$ cat src/rtl/ospfb_pkg.sv
// Shared types for the OSPFB FFT control path.
package ospfb_pkg;

    localparam int STATE_W = 3;

    typedef enum logic [STATE_W-1:0] {
        ST_IDLE    = 3'd0,
        ST_CONFIG  = 3'd1,
        ST_WAIT    = 3'd2,
        ST_RUN     = 3'd3,
        ST_RECOVER = 3'd4
    } state_t;

endpackage

$ cat src/rtl/axis.sv
// Minimal AXI-Stream channel (no tlast/tkeep) for the FFT config port.
interface axis #(
    parameter int W = 8
) ();
    logic [W-1:0] tdata;
    logic         tvalid;
    logic         tready;

    modport MST (output tdata, output tvalid, input tready);
    modport SLV (input tdata, input tvalid, output tready);
endinterface

$ cat src/rtl/ospfb_fft_ctrl_sat_counter.sv
// Saturating event counter with synchronous clear.
module sat_counter #(
    parameter int W = 16
) (
    input  logic         clk,
    input  logic         rst,
    input  logic         clr,
    input  logic         inc,
    output logic [W-1:0] count
);

    always_ff @(posedge clk) begin
        if (rst || clr) begin
            count <= '0;
        end else if (inc && (count != {W{1'b1}})) begin
            count <= count + 1'b1;
        end
    end

endmodule

$ cat src/rtl/ospfb_fft_ctrl.sv
// Sequences FFT core configuration, OSPFB enable and error recovery.
module ospfb_fft_ctrl
    import ospfb_pkg::*;
#(
    parameter int                      FFT_CONF_WID = 8,
    parameter logic [FFT_CONF_WID-1:0] DEFAULT_CONF = 8'h01,
    parameter int                      WAIT_TIMEOUT = 4096,
    parameter int                      FLUSH_CYCLES = 64
) (
    input  logic                    clk,
    input  logic                    rst,
    input  logic                    start,
    input  logic                    stop,
    input  logic [FFT_CONF_WID-1:0] conf_word,
    input  logic                    conf_update,
    input  logic                    event_frame_started,
    input  logic                    event_tlast_unexpected,
    input  logic                    event_tlast_missing,
    input  logic                    event_fft_overflow,
    input  logic                    event_data_in_channel_halt,
    axis.MST                        m_axis_config,
    output logic                    ospfb_en,
    output logic [STATE_W-1:0]      state,
    output logic [31:0]             frame_count,
    output logic [15:0]             overflow_count,
    output logic [15:0]             halt_count,
    output logic                    sync_err,
    output logic                    timeout_err
);

    state_t                  cur_state;
    state_t                  nxt_state;
    logic [31:0]             tmr;
    logic [FFT_CONF_WID-1:0] shadow;
    logic [FFT_CONF_WID-1:0] tdata_r;
    logic                    en_nx;
    logic                    set_sync;
    logic                    set_tmo;
    logic                    clr;
    logic                    active;
    logic                    xfer;
    logic                    cfg_entry;

    assign active = (cur_state == ST_WAIT) || (cur_state == ST_RUN);
    assign clr    = (cur_state == ST_IDLE) && start;
    assign xfer   = m_axis_config.tvalid && m_axis_config.tready;
    assign cfg_entry = (nxt_state == ST_CONFIG) && (cur_state != ST_CONFIG);

    assign m_axis_config.tvalid = (cur_state == ST_CONFIG);
    assign m_axis_config.tdata  = tdata_r;
    assign state                = cur_state;

    always_comb begin
        nxt_state = cur_state;
        set_sync  = 1'b0;
        set_tmo   = 1'b0;
        unique case (cur_state)
            ST_IDLE: begin
                if (start) nxt_state = ST_CONFIG;
            end
            ST_CONFIG: begin
                if (stop)      nxt_state = ST_IDLE;
                else if (xfer) nxt_state = ST_WAIT;
            end
            ST_WAIT: begin
                if (stop) begin
                    nxt_state = ST_IDLE;
                end else if (event_frame_started) begin
                    nxt_state = ST_RUN;
                end else if (tmr == 32'(WAIT_TIMEOUT - 1)) begin
                    nxt_state = ST_RECOVER;
                    set_tmo   = 1'b1;
                end
            end
            ST_RUN: begin
                if (stop) begin
                    nxt_state = ST_IDLE;
                end else if (event_tlast_unexpected || event_tlast_missing) begin
                    nxt_state = ST_RECOVER;
                    set_sync  = 1'b1;
                end else if (conf_update) begin
                    nxt_state = ST_CONFIG;
                end
            end
            ST_RECOVER: begin
                if (stop) begin
                    nxt_state = ST_IDLE;
                end else if (tmr == 32'(FLUSH_CYCLES - 1)) begin
                    nxt_state = ST_CONFIG;
                end
            end
            default: nxt_state = ST_IDLE;
        endcase
    end

    // CONFIG keeps whatever enable the previous state left behind
    always_comb begin
        en_nx = 1'b0;
        unique case (nxt_state)
            ST_WAIT, ST_RUN: en_nx = 1'b1;
            ST_CONFIG:       en_nx = ospfb_en;
            default:         en_nx = 1'b0;
        endcase
    end

    always_ff @(posedge clk) begin
        if (rst) begin
            cur_state   <= ST_IDLE;
            tmr         <= '0;
            shadow      <= DEFAULT_CONF;
            tdata_r     <= DEFAULT_CONF;
            ospfb_en    <= 1'b0;
            frame_count <= '0;
            sync_err    <= 1'b0;
            timeout_err <= 1'b0;
        end else begin
            cur_state <= nxt_state;
            tmr       <= (nxt_state != cur_state) ? '0 : tmr + 1'b1;
            ospfb_en  <= en_nx;
            if (conf_update) shadow <= conf_word;
            // a same-cycle update must win over the stale shadow
            if (cfg_entry) tdata_r <= conf_update ? conf_word : shadow;
            if (clr) begin
                frame_count <= '0;
                sync_err    <= 1'b0;
                timeout_err <= 1'b0;
            end else begin
                if (active && event_frame_started) begin
                    frame_count <= frame_count + 1'b1;
                end
                if (set_sync) sync_err <= 1'b1;
                if (set_tmo)  timeout_err <= 1'b1;
            end
        end
    end

    sat_counter #(.W(16)) u_ovf_cnt (
        .clk   (clk),
        .rst   (rst),
        .clr   (clr),
        .inc   (active && event_fft_overflow),
        .count (overflow_count)
    );

    sat_counter #(.W(16)) u_halt_cnt (
        .clk   (clk),
        .rst   (rst),
        .clr   (clr),
        .inc   (active && event_data_in_channel_halt),
        .count (halt_count)
    );

endmodule

$ cat src/flat_wrapper.sv
// flat-port wrapper written by rule: the top's interface ports become plain ports
module ospfb_fft_ctrl_flat import ospfb_pkg::*;
#(
    parameter int                      FFT_CONF_WID = 8,
    parameter logic [FFT_CONF_WID-1:0] DEFAULT_CONF = 8'h01,
    parameter int                      WAIT_TIMEOUT = 4096,
    parameter int                      FLUSH_CYCLES = 64
)
  (clk, rst, start, stop, conf_word, conf_update, event_frame_started, event_tlast_unexpected, event_tlast_missing, event_fft_overflow, event_data_in_channel_halt, ospfb_en, state, frame_count, overflow_count, halt_count, sync_err, timeout_err, m_axis_config_tdata, m_axis_config_tvalid, m_axis_config_tready);
  axis #(.W(8)) m_axis_config_i ();
  input  logic clk;
  input  logic rst;
  input  logic start;
  input  logic stop;
  input  logic [FFT_CONF_WID-1:0] conf_word;
  input  logic conf_update;
  input  logic event_frame_started;
  input  logic event_tlast_unexpected;
  input  logic event_tlast_missing;
  input  logic event_fft_overflow;
  input  logic event_data_in_channel_halt;
  output logic ospfb_en;
  output logic [STATE_W-1:0] state;
  output logic [31:0] frame_count;
  output logic [15:0] overflow_count;
  output logic [15:0] halt_count;
  output logic sync_err;
  output logic timeout_err;
  output wire logic [$bits(m_axis_config_i.tdata)-1:0] m_axis_config_tdata;
  output wire logic [$bits(m_axis_config_i.tvalid)-1:0] m_axis_config_tvalid;
  input wire logic [$bits(m_axis_config_i.tready)-1:0] m_axis_config_tready;
  assign m_axis_config_tdata = m_axis_config_i.tdata;
  assign m_axis_config_tvalid = m_axis_config_i.tvalid;
  assign m_axis_config_i.tready = m_axis_config_tready;
  ospfb_fft_ctrl #(.FFT_CONF_WID(FFT_CONF_WID), .DEFAULT_CONF(DEFAULT_CONF), .WAIT_TIMEOUT(WAIT_TIMEOUT), .FLUSH_CYCLES(FLUSH_CYCLES)) u_core (.clk(clk), .rst(rst), .start(start), .stop(stop), .conf_word(conf_word), .conf_update(conf_update), .event_frame_started(event_frame_started), .event_tlast_unexpected(event_tlast_unexpected), .event_tlast_missing(event_tlast_missing), .event_fft_overflow(event_fft_overflow), .event_data_in_channel_halt(event_data_in_channel_halt), .m_axis_config(m_axis_config_i), .ospfb_en(ospfb_en), .state(state), .frame_count(frame_count), .overflow_count(overflow_count), .halt_count(halt_count), .sync_err(sync_err), .timeout_err(timeout_err));
endmodule
$ cat config.mk
export PLATFORM = asap7
export DESIGN_NAME = ospfb_fft_ctrl_flat
export DESIGN_NICKNAME = d
export VERILOG_FILES = /design/src/rtl/ospfb_pkg.sv /design/src/rtl/axis.sv /design/src/rtl/ospfb_fft_ctrl_sat_counter.sv /design/src/rtl/ospfb_fft_ctrl.sv /design/src/flat_wrapper.sv
export SDC_FILE = /design/constraint.sdc
export NUM_CORES = 1
export LEC_CHECK = 0
export BUFFER_PORTS_ARGS = -buffer_cell BUFx4_ASAP7_75t_R
export CORE_UTILIZATION = 57
export CORNER = BC
export CTS_CLUSTER_SIZE = 16
export DETAILED_ROUTE_END_ITERATION = 10
export GPL_TIMING_DRIVEN = 0
export PLACE_DENSITY = 0.93
export SLEW_MARGIN = 30
export SYNTH_ARGS = -nofsm -noshare
export SYNTH_HDL_FRONTEND = slang
export SYNTH_SLANG_ARGS = --single-unit
$ cat constraint.sdc
# times in ps, capacitances in fF
create_clock -name clk -period 300 [get_ports clk]
set_input_delay 60 -clock clk [delete_from_list [all_inputs] [get_ports clk]]
set_output_delay 60 -clock clk [all_outputs]
set_load 1 [all_outputs]
### Word-level counts from Yosys, hierarchy flattened

Cells that the tools add are included.

* add/subtract/negate cells: 4
* equality and inequality tests: 13
* mux-type cells: 21
* reductions and logical operators: 15

Operators with widths (number)
* $add 32x1->32 const B: 2
* $mux 3: 11
* $add 16x1->16 const B: 2
* $eq 32x12->1 const B: 1
* $eq 32x6->1 const B: 1
* $ne 16x16->1 const B: 2
* $pmux 3 s5: 1
* $eq 3x2->1 const B: 4
* $logic_and 1x1->1: 8
* $mux 8: 1
* $mux 1: 7
* $eq 3x1->1 const B: 2
* $reduce_or 2->1: 3
* $eq 3x3->1 const B: 1
* $logic_not 3->1: 1
* $logic_or 1x1->1: 3
* $ne 3x1->1 const B: 1
* $ne 3x3->1: 1
* $pmux 1 s2: 1

* bits in registers: 118
* input port bits: 19
* output and inout bits: 79
* word-level logic and storage cells: 63

### Longest topological paths before layout

Gate-level depths: netlist of the first run.

* depth in word-level cells: 8
* mapped depth: 10
* depth with buffers taken out: 7

### Modules after synthesis

From an unflattened synthesis of the first run, not the netlist that was laid out.

* cells, all modules: 670
* area, all modules: 86.168 um^2

Modules (own cells, without submodules)
* ospfb_fft_ctrl: instances 1, cells an instance 462, area each 59.836 um^2
* sat_counter: instances 2, cells an instance 104, area each 13.166 um^2

### Worst setup path after synthesis of the first run

No wires, ideal clock.

* kind: reg2reg
* start: register u_core.tmr[0]
* end: register u_core.tmr[31]
* arrival: 274.5 ps
* required time: 285.0 ps
* setup slack: 10.5 ps
* cell stages (with the launch flop): 11
* path buffers: 3
* clock period less this slack: 289.5 ps
* cell sequence: DFFHQNx1 > OR5x1 > BUFx3 > OR3x1 > BUFx3 > OR3x2 > OR3x1 > BUFx3 > OR4x1 > XOR2x2 > AND2x2

* longest elaborated chain between the ends: 7
* elaborated cells on any way between the ends: 11

RTL lines
* start, declared: RTL line ospfb_fft_ctrl.sv:33 `logic [31:0] tmr;`
* start signal, assigned: RTL line ospfb_fft_ctrl.sv:118 `tmr <= (nxt_state != cur_state) ? '0 : tmr + 1'b1;`
* $eq 32x12->1: RTL line ospfb_fft_ctrl.sv:70 `end else if (tmr == 32'(WAIT_TIMEOUT - 1)) begin`
* $mux 3: RTL line ospfb_fft_ctrl.sv:70
* $mux 3: RTL line ospfb_fft_ctrl.sv:68 `end else if (event_frame_started) begin`
* $mux 3: RTL line ospfb_fft_ctrl.sv:66 `if (stop) begin`
* $pmux 3 s5: RTL line ospfb_fft_ctrl.sv:57 `unique case (cur_state)`
* $ne 3x3->1: RTL line ospfb_fft_ctrl.sv:118
* $reduce_or 2->1 (no line)

Several ways; a longest one is shown, not always the timed one.
A chain may end at the register's enable or synchronous reset.

### Final worst setup path of the first run

* start: register u_core.frame_count[8]
* end: register u_core.frame_count[31]

* longest elaborated chain between the ends: 1

RTL lines
* start, declared: RTL line ospfb_fft_ctrl.sv:24 `output logic [31:0] frame_count,`
* start signal, assigned: RTL line ospfb_fft_ctrl.sv:129 `frame_count <= frame_count + 1'b1;`
* $add 32x1->32: RTL line ospfb_fft_ctrl.sv:129

Every way passes these cells.

==> results of run 1 <==
synthesized netlist by cell type (14+ instances only):
cell / count
DFFHQNx1: 118
AND3x1: 71
OAI21x1: 27
XNOR2x2: 14
BUFx2: 24
AO21x1: 17
OR4x1: 24
INVx1: 89
NOR2x1: 22
OA211x2: 14
NAND2x1: 52
AND2x2: 28
OR2x2: 33
OR3x1: 48
per-stage QoR:
step	cell area, sq um	power (W)	hold WS, ps	instances	worst slack (ps)
6_report	99.7	0.00142	28.2	867	6.84
5_1_grt	99.7	0.00145	25.1	867	0.215
4_1_cts	99.2	0.00143	26.6	862	0.578
3_5_place_dp	93.6	0.000699	39.0	830	-16.8
3_3_place_gp	93.6	0.000698	37.9	830	-14.7
2_1_floorplan	81.2	0.000674	36.7	647	10.5
sequential cells by signal, summed over array words and instances (netlist names):
register / flops
u_core.frame_count: 32
u_core.m_axis_config.tdata: 8
u_core.ospfb_en: 1
u_core.shadow: 8
u_core.state: 3
u_core.sync_err: 1
u_core.timeout_err: 1
u_core.tmr: 32
u_core.u_halt_cnt.count: 16
u_core.u_ovf_cnt.count: 16
layer usage:
layer,global-route usage,vias to the layer above
M7,0,-
M6,0,0
M5,0.0293,0
M4,0.0419,57
M3,0.200,391
M2,0.221,3163
M1,-,2407
power by group:
part	internal (W)	leakage (nW)	switching, W
Sequential	0.000604	19.4	0.00000462
Combinational	0.0000371	43.0	0.0000379
Clock	0.000491	5.16	0.000250
logic make-up after synthesis:
logic type                Yosys count
buffers and inverters             119
xor gates and xnor gates           25
AOI/OAI and AO/OA                  79
and+or+nand+nor                   306
DFF                               118
tightest hold or removal path, delay by kind of cell:
kind,cells,cell delay [ps]
compound gates,1,16
buf+inv,1,17
simple gates,1,6
timing repair:
item | CTS | global route
endpoints found under the setup margin | 0 | 3
setup buffers | 0 | 5
resized for setup | 0 | 3
worst paths after layout:
| kind | startpoint | end | slack (ps) | cells past startpoint |
|---|---|---|---|---|
| setup / recovery | u_core.frame_count[8] | u_core.frame_count[31] | 7 | 7 |
| hold / removal | stop | u_core.sync_err | 28 | 3 |
| setup reg to reg | u_core.frame_count[8] | u_core.frame_count[31] | 7 | 7 |
| hold reg to reg | u_core.u_halt_cnt.count[15] | u_core.u_halt_cnt.count[15] | 39 | 1 |
area by class of cell:
cell class | instances | area, sq um | area share
Multi-Input combinational cell | 410 | 40.7 | 0.408
Timing Repair Buffer | 102 | 10.3 | 0.104
Inverter | 91 | 4.01 | 0.0402
Clock inverter | 4 | 0.292 | 0.00292
Tap cell | 86 | 2.51 | 0.0251
Buffer | 28 | 2.16 | 0.0216
Clock buffer | 28 | 5.31 | 0.0532
Sequential cell | 118 | 34.4 | 0.345
==> impl_metrics.toml, run 1 <==
[global_route]
grt_max_degree = 17
grt_pass1_wl_um = 2600
grt_pass1_vias = 5678
overflow = 0
track_usage = 0.101

[finish]
syn_to_final_growth_pct = 22.8
num-nets-final = 787
final_cell_mix = "116 x DFFHQNx1, 98 x BUFx4, 89 x INVx1"
fillers = 644
insertedDiodeCount = 0
layout-drive-gt1-share = 0.355
layout_commonest_cell = "DFFHQNx1"
fin_util = 0.723

[sta]
hold_viol_final = 0
slew_headroom = 0.853
clock_skew_ps = 4.02
fin_crit_sh = 0.977
tns_ps = 0
slew_violations = 0
max_freq_mhz = 3410
finalSetupViolCount = 0
worst_slew_pin_slew_ps = 47.0
fin_crit_ps = 293
rsz0062_at_grt = "no"

[critical_path]
cp-end-kind = "flop"
path_max_fanout = 6
worstPathRequired_ps = 349
crit_family = "simple AND/OR/NAND/NOR gates"
critical_path.max_stage_delay_ps = 50
path_class = "reg2reg"
path_cells = "OR3x1 > OR4x1 > OR5x2 > OR5x1 > OR5x1 > OR3x1 > AOI21x1"
crit_arrival_ps = 342
cp-start-kind = "flop"
path_buf_inv = 0
crit_slowest_cell = "DFFHQNx2"

[detailed_routing]
post_drt_wl_per_cell_um = 1.81
first_pass_iters = 4
routed_wl_um = 1570
ant_nets = 0
drcViolationCount = 0
avgViaCountPerCell = 6.94
dr_total_vias = 6018
wl_m2_um = 581
dr_wl_m3_um = 772
first_iter_violations = 154
wl_m4_um = 175
routed.top_layer = "M5"

[pwr]
power_density_nw_per_um2 = 14300
peakVddDrop_mv = 5.83
p_leak_nw = 67.6

[logic_synthesis]
async_flop_share = 0
synth.net_count = 666
synth_compound_area_frac = 0.109
synth_top_area_frac = 0.424
synthAdderAreaFrac = 0
synth_seq_cells = 118
synth_simple_gate_area_frac = 0.342
synth_flop_cell = "DFFHQNx1"
synth.area.top_cells = "DFFHQNx1 42%, AND3x1 7.6%, NAND2x1 5.6%, OR3x1 5.2%, INVx1 4.8%"
ys_seq_area_frac = 0.424
netlist_area_sq_um = 81.2
ys_types = 30
synth_xor_area_frac = 0.0495
yosys.area.top_type = "DFFHQNx1"
synth_warnings = 1
synth_area_per_cell_sq_um = 0.126
synth_comb_area_leader = "simple AND/OR/NAND/NOR gates"
netlist_instances = 647

[clock_network]
cts-buffers-inserted = 17
htreeDepth = 4
clkLatencyLatePin_ps = 62
clock-sinks = 118
cts_hold_buffers = 0
clk_path_buf_depth = 2
cts_root_buf = "BUFx4"
cts_tree = "built"
path_clk_slew_ps = 10

[die]
core_area_sq_um = 138
io_pins = 98
die_height_um = 13.9
rows = 43
die_x_um = 13.9
dieArea_sq_um = 194
start_util = 0.589

[placed_design]
io_buffers = 97
globalplace.congestion = 0.546
dp_hpwl_um = 1190

[status]
status = "completed"

[worst_hold_path]
hold_class = "in2reg"

[job]
maxCapViolCount = 0
(Power assumes the default switching activity.)
==> inputs of run 2 (changes only) <==
- REMOVE_ABC_BUFFERS: default -> 1
==> run 2 against run 1 <==
Net effect:
- setup slack got worse by 2.8 ps
- clock skew increased by 8.2 ps
- core utilization down 0.81 points
- critical path depth shrank 1
- global-route usage is essentially flat
- maximum frequency fell by 0.95%
- combinational power is 15% lower
- sequential power hardly changed
- non-clock buffer count shrank 25
- wire length increased by 1.8%
- critical path type unchanged
- largest cell class unchanged
- largest power group unchanged
==> impl_metrics.toml, run 2 (synthesized netlist as in run 1, its figures left out) <==
[detailed_routing]
routed_wl_um = 1600
first_iter_violations = 164
dr_total_vias = 5983
drcViolationCount = 0
post_drt_wl_per_cell_um = 1.90
wl_m4_um = 148
avgViaCountPerCell = 7.11
wl_m2_um = 560
ant_nets = 0
dr_wl_m3_um = 829
first_pass_iters = 4

[finish]
fin_util = 0.715
layout-drive-gt1-share = 0.340
layout_commonest_cell = "DFFHQNx1"
fillers = 591
reg_top3 = "u_core.frame_count x32, u_core.tmr x32"
regArea_sq_um = 34.5
insertedDiodeCount = 0
multi_input_area_sq_um = 40.9
syn_to_final_growth_pct = 21.4
final_cell_mix = "115 x DFFHQNx1, 98 x BUFx4, 89 x INVx1"
num-nets-final = 763

[pwr]
p_int_w = 0.00118
p_leak_nw = 67.1
pwr-share-comb = 0.043
peakVddDrop_mv = 6.51
finalPower_w = 0.00148
switching_power_w = 0.000305
clkPwrFrac = 0.546
power_frac_seq = 0.411
switching_share = 0.206
power_density_nw_per_um2 = 15100

[worst_hold_path]
hold_class = "in2reg"
hold_start = "conf_word[4]"

[sta]
worst_slew_pin_slew_ps = 166
slew_headroom = 0.483
finalSetupViolCount = 0
slew_violations = 0
fin_crit_ps = 296
tns_ps = 0
rsz0062_at_grt = "no"
hold_viol_final = 0
clock_skew_ps = 12.2
max_freq_mhz = 3380
fin_crit_sh = 0.987

[die]
start_util = 0.589
rows = 43
die_height_um = 13.9
io_pins = 98
dieArea_sq_um = 194
die_x_um = 13.9
core_area_sq_um = 138

[global_route]
grt_pass1_wl_um = 2560
grt_pass1_vias = 5675
grt_max_degree = 60
track_usage = 0.101
overflow = 0

[critical_path]
path_cells = "OR5x2 > OR5x1 > OR5x1 > OR5x1 > OR3x1 > AOI21x1"
worstPathRequired_ps = 354
cp-start-kind = "flop"
path_class = "reg2reg"
cp-end-kind = "flop"
crit_arrival_ps = 350
crit_family = "simple AND/OR/NAND/NOR gates"
critPathLaunch = "u_core.state[1]"
crit_slowest_cell = "DFFHQNx2"
timing.rr.start = "u_core.state[1]"
critical_path.max_stage_delay_ps = 55
worst_path_most_repeated_cell = "OR5x1"
path_max_fanout = 9
path_buf_inv = 0

[clock_network]
cts_root_buf = "BUFx4"
clk_path_buf_depth = 2
path_clk_slew_ps = 11
htreeDepth = 4
clock-sinks = 118
cts_hold_buffers = 0
clkLatencyLatePin_ps = 68
cts-buffers-inserted = 17
cts_tree = "built"

[status]
status = "completed"

[placed_design]
dp_hpwl_um = 1120
globalplace.congestion = 0.578
io_buffers = 97

[job]
maxCapViolCount = 0
[run 2: changes by cell type in the layout (fill, tap and decap cells not counted), sizes merged]
cell / before / now
INV: 95 / 97
BUF: 158 / 130
OA211: 14 / 15
[run 2: area by class of cell]
type,instances,share of cell area
Multi-Input combinational cell,411,0.415
Sequential cell,118,0.349
Clock inverter,6,0.00532
Clock buffer,25,0.0569
Timing Repair Buffer,105,0.107
Inverter,91,0.0407
Tap cell,86,0.0254
[run 2: power groups by stage]
stage / clock network [W] / registers, W / logic [W]
2_1_floorplan: 0 / 0.000627 / 0.0000387
3_3_place_gp: 0 / 0.000627 / 0.0000615
3_5_place_dp: 0 / 0.000628 / 0.0000624
4_1_cts: 0.000812 / 0.000610 / 0.0000630
5_1_grt: 0.000833 / 0.000610 / 0.0000667
6_report: 0.000811 / 0.000610 / 0.0000638
[run 2: through the flow]
stage,instances,worst slack (ps),hold WS (ps),instance area [sq um]
finish,842,4.04,21.0,98.6
global route,842,0.397,19.1,98.6
CTS,834,0.119,23.9,97.9
detailed placement,802,-25.4,38.6,91.5
global placement,802,-22.8,38.0,91.5
floorplan,619,-3.22,36.7,79.1
[run 2: per-layer routing]
metal | track usage | share of wire
M5 | 0.0353 | 0.036
M6 | 0 | 0
M2 | 0.204 | 0.35
M3 | 0.211 | 0.52
M4 | 0.0390 | 0.093
M7 | 0 | 0
[run 2: what timing repair did]
item | CTS | global route
endpoints found under the hold margin | 0 | 0
pin swaps | 1 | 4
cloned | 0 | 1
setup endpoints to repair | 10 | 4
resized for setup | 6 | 1
setup buffers | 1 | 7
[run 2: worst reg2reg max path: stages (launching register included)]
cell      delay (ps)
DFFHQNx2          55
OR5x2             56
OR5x1             52
OR5x1             41
OR5x1             45
OR3x1             26
AOI21x1            9
[run 2: worst paths after layout]
| kind | depth (start not counted) | slack [ps] | to |
|---|---|---|---|
| max reg2reg | 6 | 4 | u_core.frame_count[31] |
| min reg2reg | 2 | 38 | u_core.frame_count[31] |
| max | 6 | 4 | u_core.frame_count[31] |
| min | 2 | 21 | u_core.shadow[4] |
==> inputs of run 3 (changes only) <==
- CORE_UTILIZATION: 57 -> 35
- PLACE_DENSITY: 0.93 -> 0.67
==> run 3 against run 2 <==
Net effect:
- first-iteration DRC count down 23%
- critical path depth increased by 1
- combinational power grew 0.6%
- sequential share of layout area fell by 0.58 points
- non-clock buffer count increased by 10
- sequential power hardly changed
- largest cell class unchanged
- largest power group unchanged
==> impl_metrics.toml, run 3 (synthesized netlist as in run 1, its figures left out) <==
[global_route]
m4_usage = 0.0275
globalRoutem3Util = 0.112
busiest_layer = "M2"
grt_max_degree = 60
track_usage = 0.0630
grt_pass1_vias = 5295
gr-usage-m2 = 0.149
grt_pass1_wl_um = 2480
overflow = 0

[sta]
rsz0062_at_grt = "no"
slew_headroom = 0.411
fin_crit_ps = 293
worst_slew_pin_slew_ps = 189
max_freq_mhz = 3420
clock_skew_ps = 4.63
slew_violations = 0
holdWs_ps = 24.1
finalSetupViolCount = 0
fin_crit_sh = 0.976
hold_viol_final = 0

[finish]
reg_top3 = "u_core.frame_count x32, u_core.tmr x32"
layout-drive-gt1-share = 0.351
final_cell_mix = "115 x DFFHQNx1, 98 x BUFx4, 89 x INVx1"
syn_to_final_growth_pct = 23.4
num-nets-final = 773
insertedDiodeCount = 0
fin_area_sq_um = 100
layout_commonest_cell = "DFFHQNx1"

[pwr]
peakVddDrop_mv = 5.40
p_leak_nw = 68.5
power_density_nw_per_um2 = 14600

[clock_network]
htreeDepth = 4
cts_root_buf = "BUFx4"
cts-buffers-inserted = 17
cts_hold_buffers = 0
clk_path_buf_depth = 2
clkLatencyLatePin_ps = 62
clock-sinks = 118
cts_tree = "built"
path_clk_slew_ps = 12

[critical_path]
path_buf_inv = 0
timing.rr.start = "u_core.frame_count[1]"
path_class = "reg2reg"
r2r_end = "u_core.frame_count[31]"
crit_arrival_ps = 342
cp-end-kind = "flop"
r2r_cells = 7
crit_family = "simple AND/OR/NAND/NOR gates"
path_max_fanout = 8
r2r_setup_slack_ps = 7
crit_slowest_cell = "OR5x2"
cp-start-kind = "flop"
critical_path.max_stage_delay_ps = 50
path_cells = "OR2x2 > OR5x2 > OR5x2 > OR5x1 > OR5x1 > OR3x1 > AOI21x1"
worstPathRequired_ps = 349

[placed_design]
globalplace.congestion = 0.528
io_buffers = 97
place_area_sq_um = 92.3
dp_hpwl_um = 1120

[die]
start_util = 0.354
die_height_um = 17.2
die_x_um = 17.2
core_area_sq_um = 229
rows = 56
io_pins = 98
dieArea_sq_um = 297

[detailed_routing]
first_iter_violations = 127
wl_m4_um = 127
dr_wl_m3_um = 695
avgViaCountPerCell = 6.52
drcViolationCount = 0
first_pass_iters = 4
post_drt_wl_per_cell_um = 1.76
ant_nets = 0
dr_total_vias = 5733
wl_m2_um = 669
routed_wl_um = 1550

[worst_hold_path]
hold_start = "conf_word[6]"
hold_depth = 2
hold_end = "u_core.shadow[6]"
hold_class = "in2reg"

[job]
maxCapViolCount = 0

[status]
status = "completed"
[run 3: worst max-delay path by stage]
| stage | endpoint | depth (start not counted) | slack (ps) | start |
|---|---|---|---|---|
| detailed placement | u_core.frame_count[31] | 7 | -30 | u_core.state[2] |
| global placement | u_core.u_ovf_cnt.count[13] | 4 | -30 | start |
| global route | u_core.frame_count[31] | 7 | 0.6 | u_core.frame_count[1] |
| CTS | u_core.frame_count[31] | 7 | 0.3 | u_core.frame_count[1] |
| floorplan | u_core.tmr[31] | 7 | -3 | u_core.tmr[0] |
| finish | u_core.frame_count[31] | 7 | 7 | u_core.frame_count[1] |
[run 3: where the power goes]
part | total (W) | leakage, nW | internal, W | switching [W]
combinational | 0.0000642 | 43.4 | 0.0000300 | 0.0000341
sequential | 0.000609 | 19.5 | 0.000604 | 0.00000565
clock | 0.000787 | 5.60 | 0.000500 | 0.000287
[run 3: layout make-up]
type	count	area (sq um)
fill	1149	129
multi-input combinational	411	40.9
sequential	118	34.5
timing repair buffer	115	11.5
clock buffer	23	5.06
inverter	91	4.01
tap	112	3.27
clock inverter	9	1.11
[run 3: metal layers]
metal	vias up	part of all wire
M2	3040	0.43
M7	-	0
M5	0	0.037
M1	2382	-
M3	243	0.45
M4	68	0.082
M6	0	0
[run 3: worst register-to-register path: cells and delay by family (launching register included)]
| family | cells | stage delay [ps] |
|---|---|---|
| flip-flops | 1 | 41 |
| AND/OR/NAND/NOR | 6 | 231 |
| AO/OA/AOI/OAI | 1 | 9 |
[run 3: through the flow]
step	cells	setup TNS [ps]	setup WS (ps)	util	power (W)
5_1_grt	879	0	0.578	0.437	0.00149
2_1_floorplan	619	-6.02	-3.22	-	0.000666
3_3_place_gp	828	-270	-29.6	0.402	0.000691
3_5_place_dp	828	-162	-29.7	0.402	0.000691
4_1_cts	861	0	0.256	0.430	0.00147
6_report	879	0	7.25	0.437	0.00146
[run 3: what timing repair did]
| item | in CTS | in global routing |
|---|---|---|
| cloned | 0 | 1 |
| pin swaps | 0 | 8 |
| setup buffers | 1 | 17 |
| gates resized for setup | 6 | 2 |
| setup endpoints to repair | 10 | 8 |
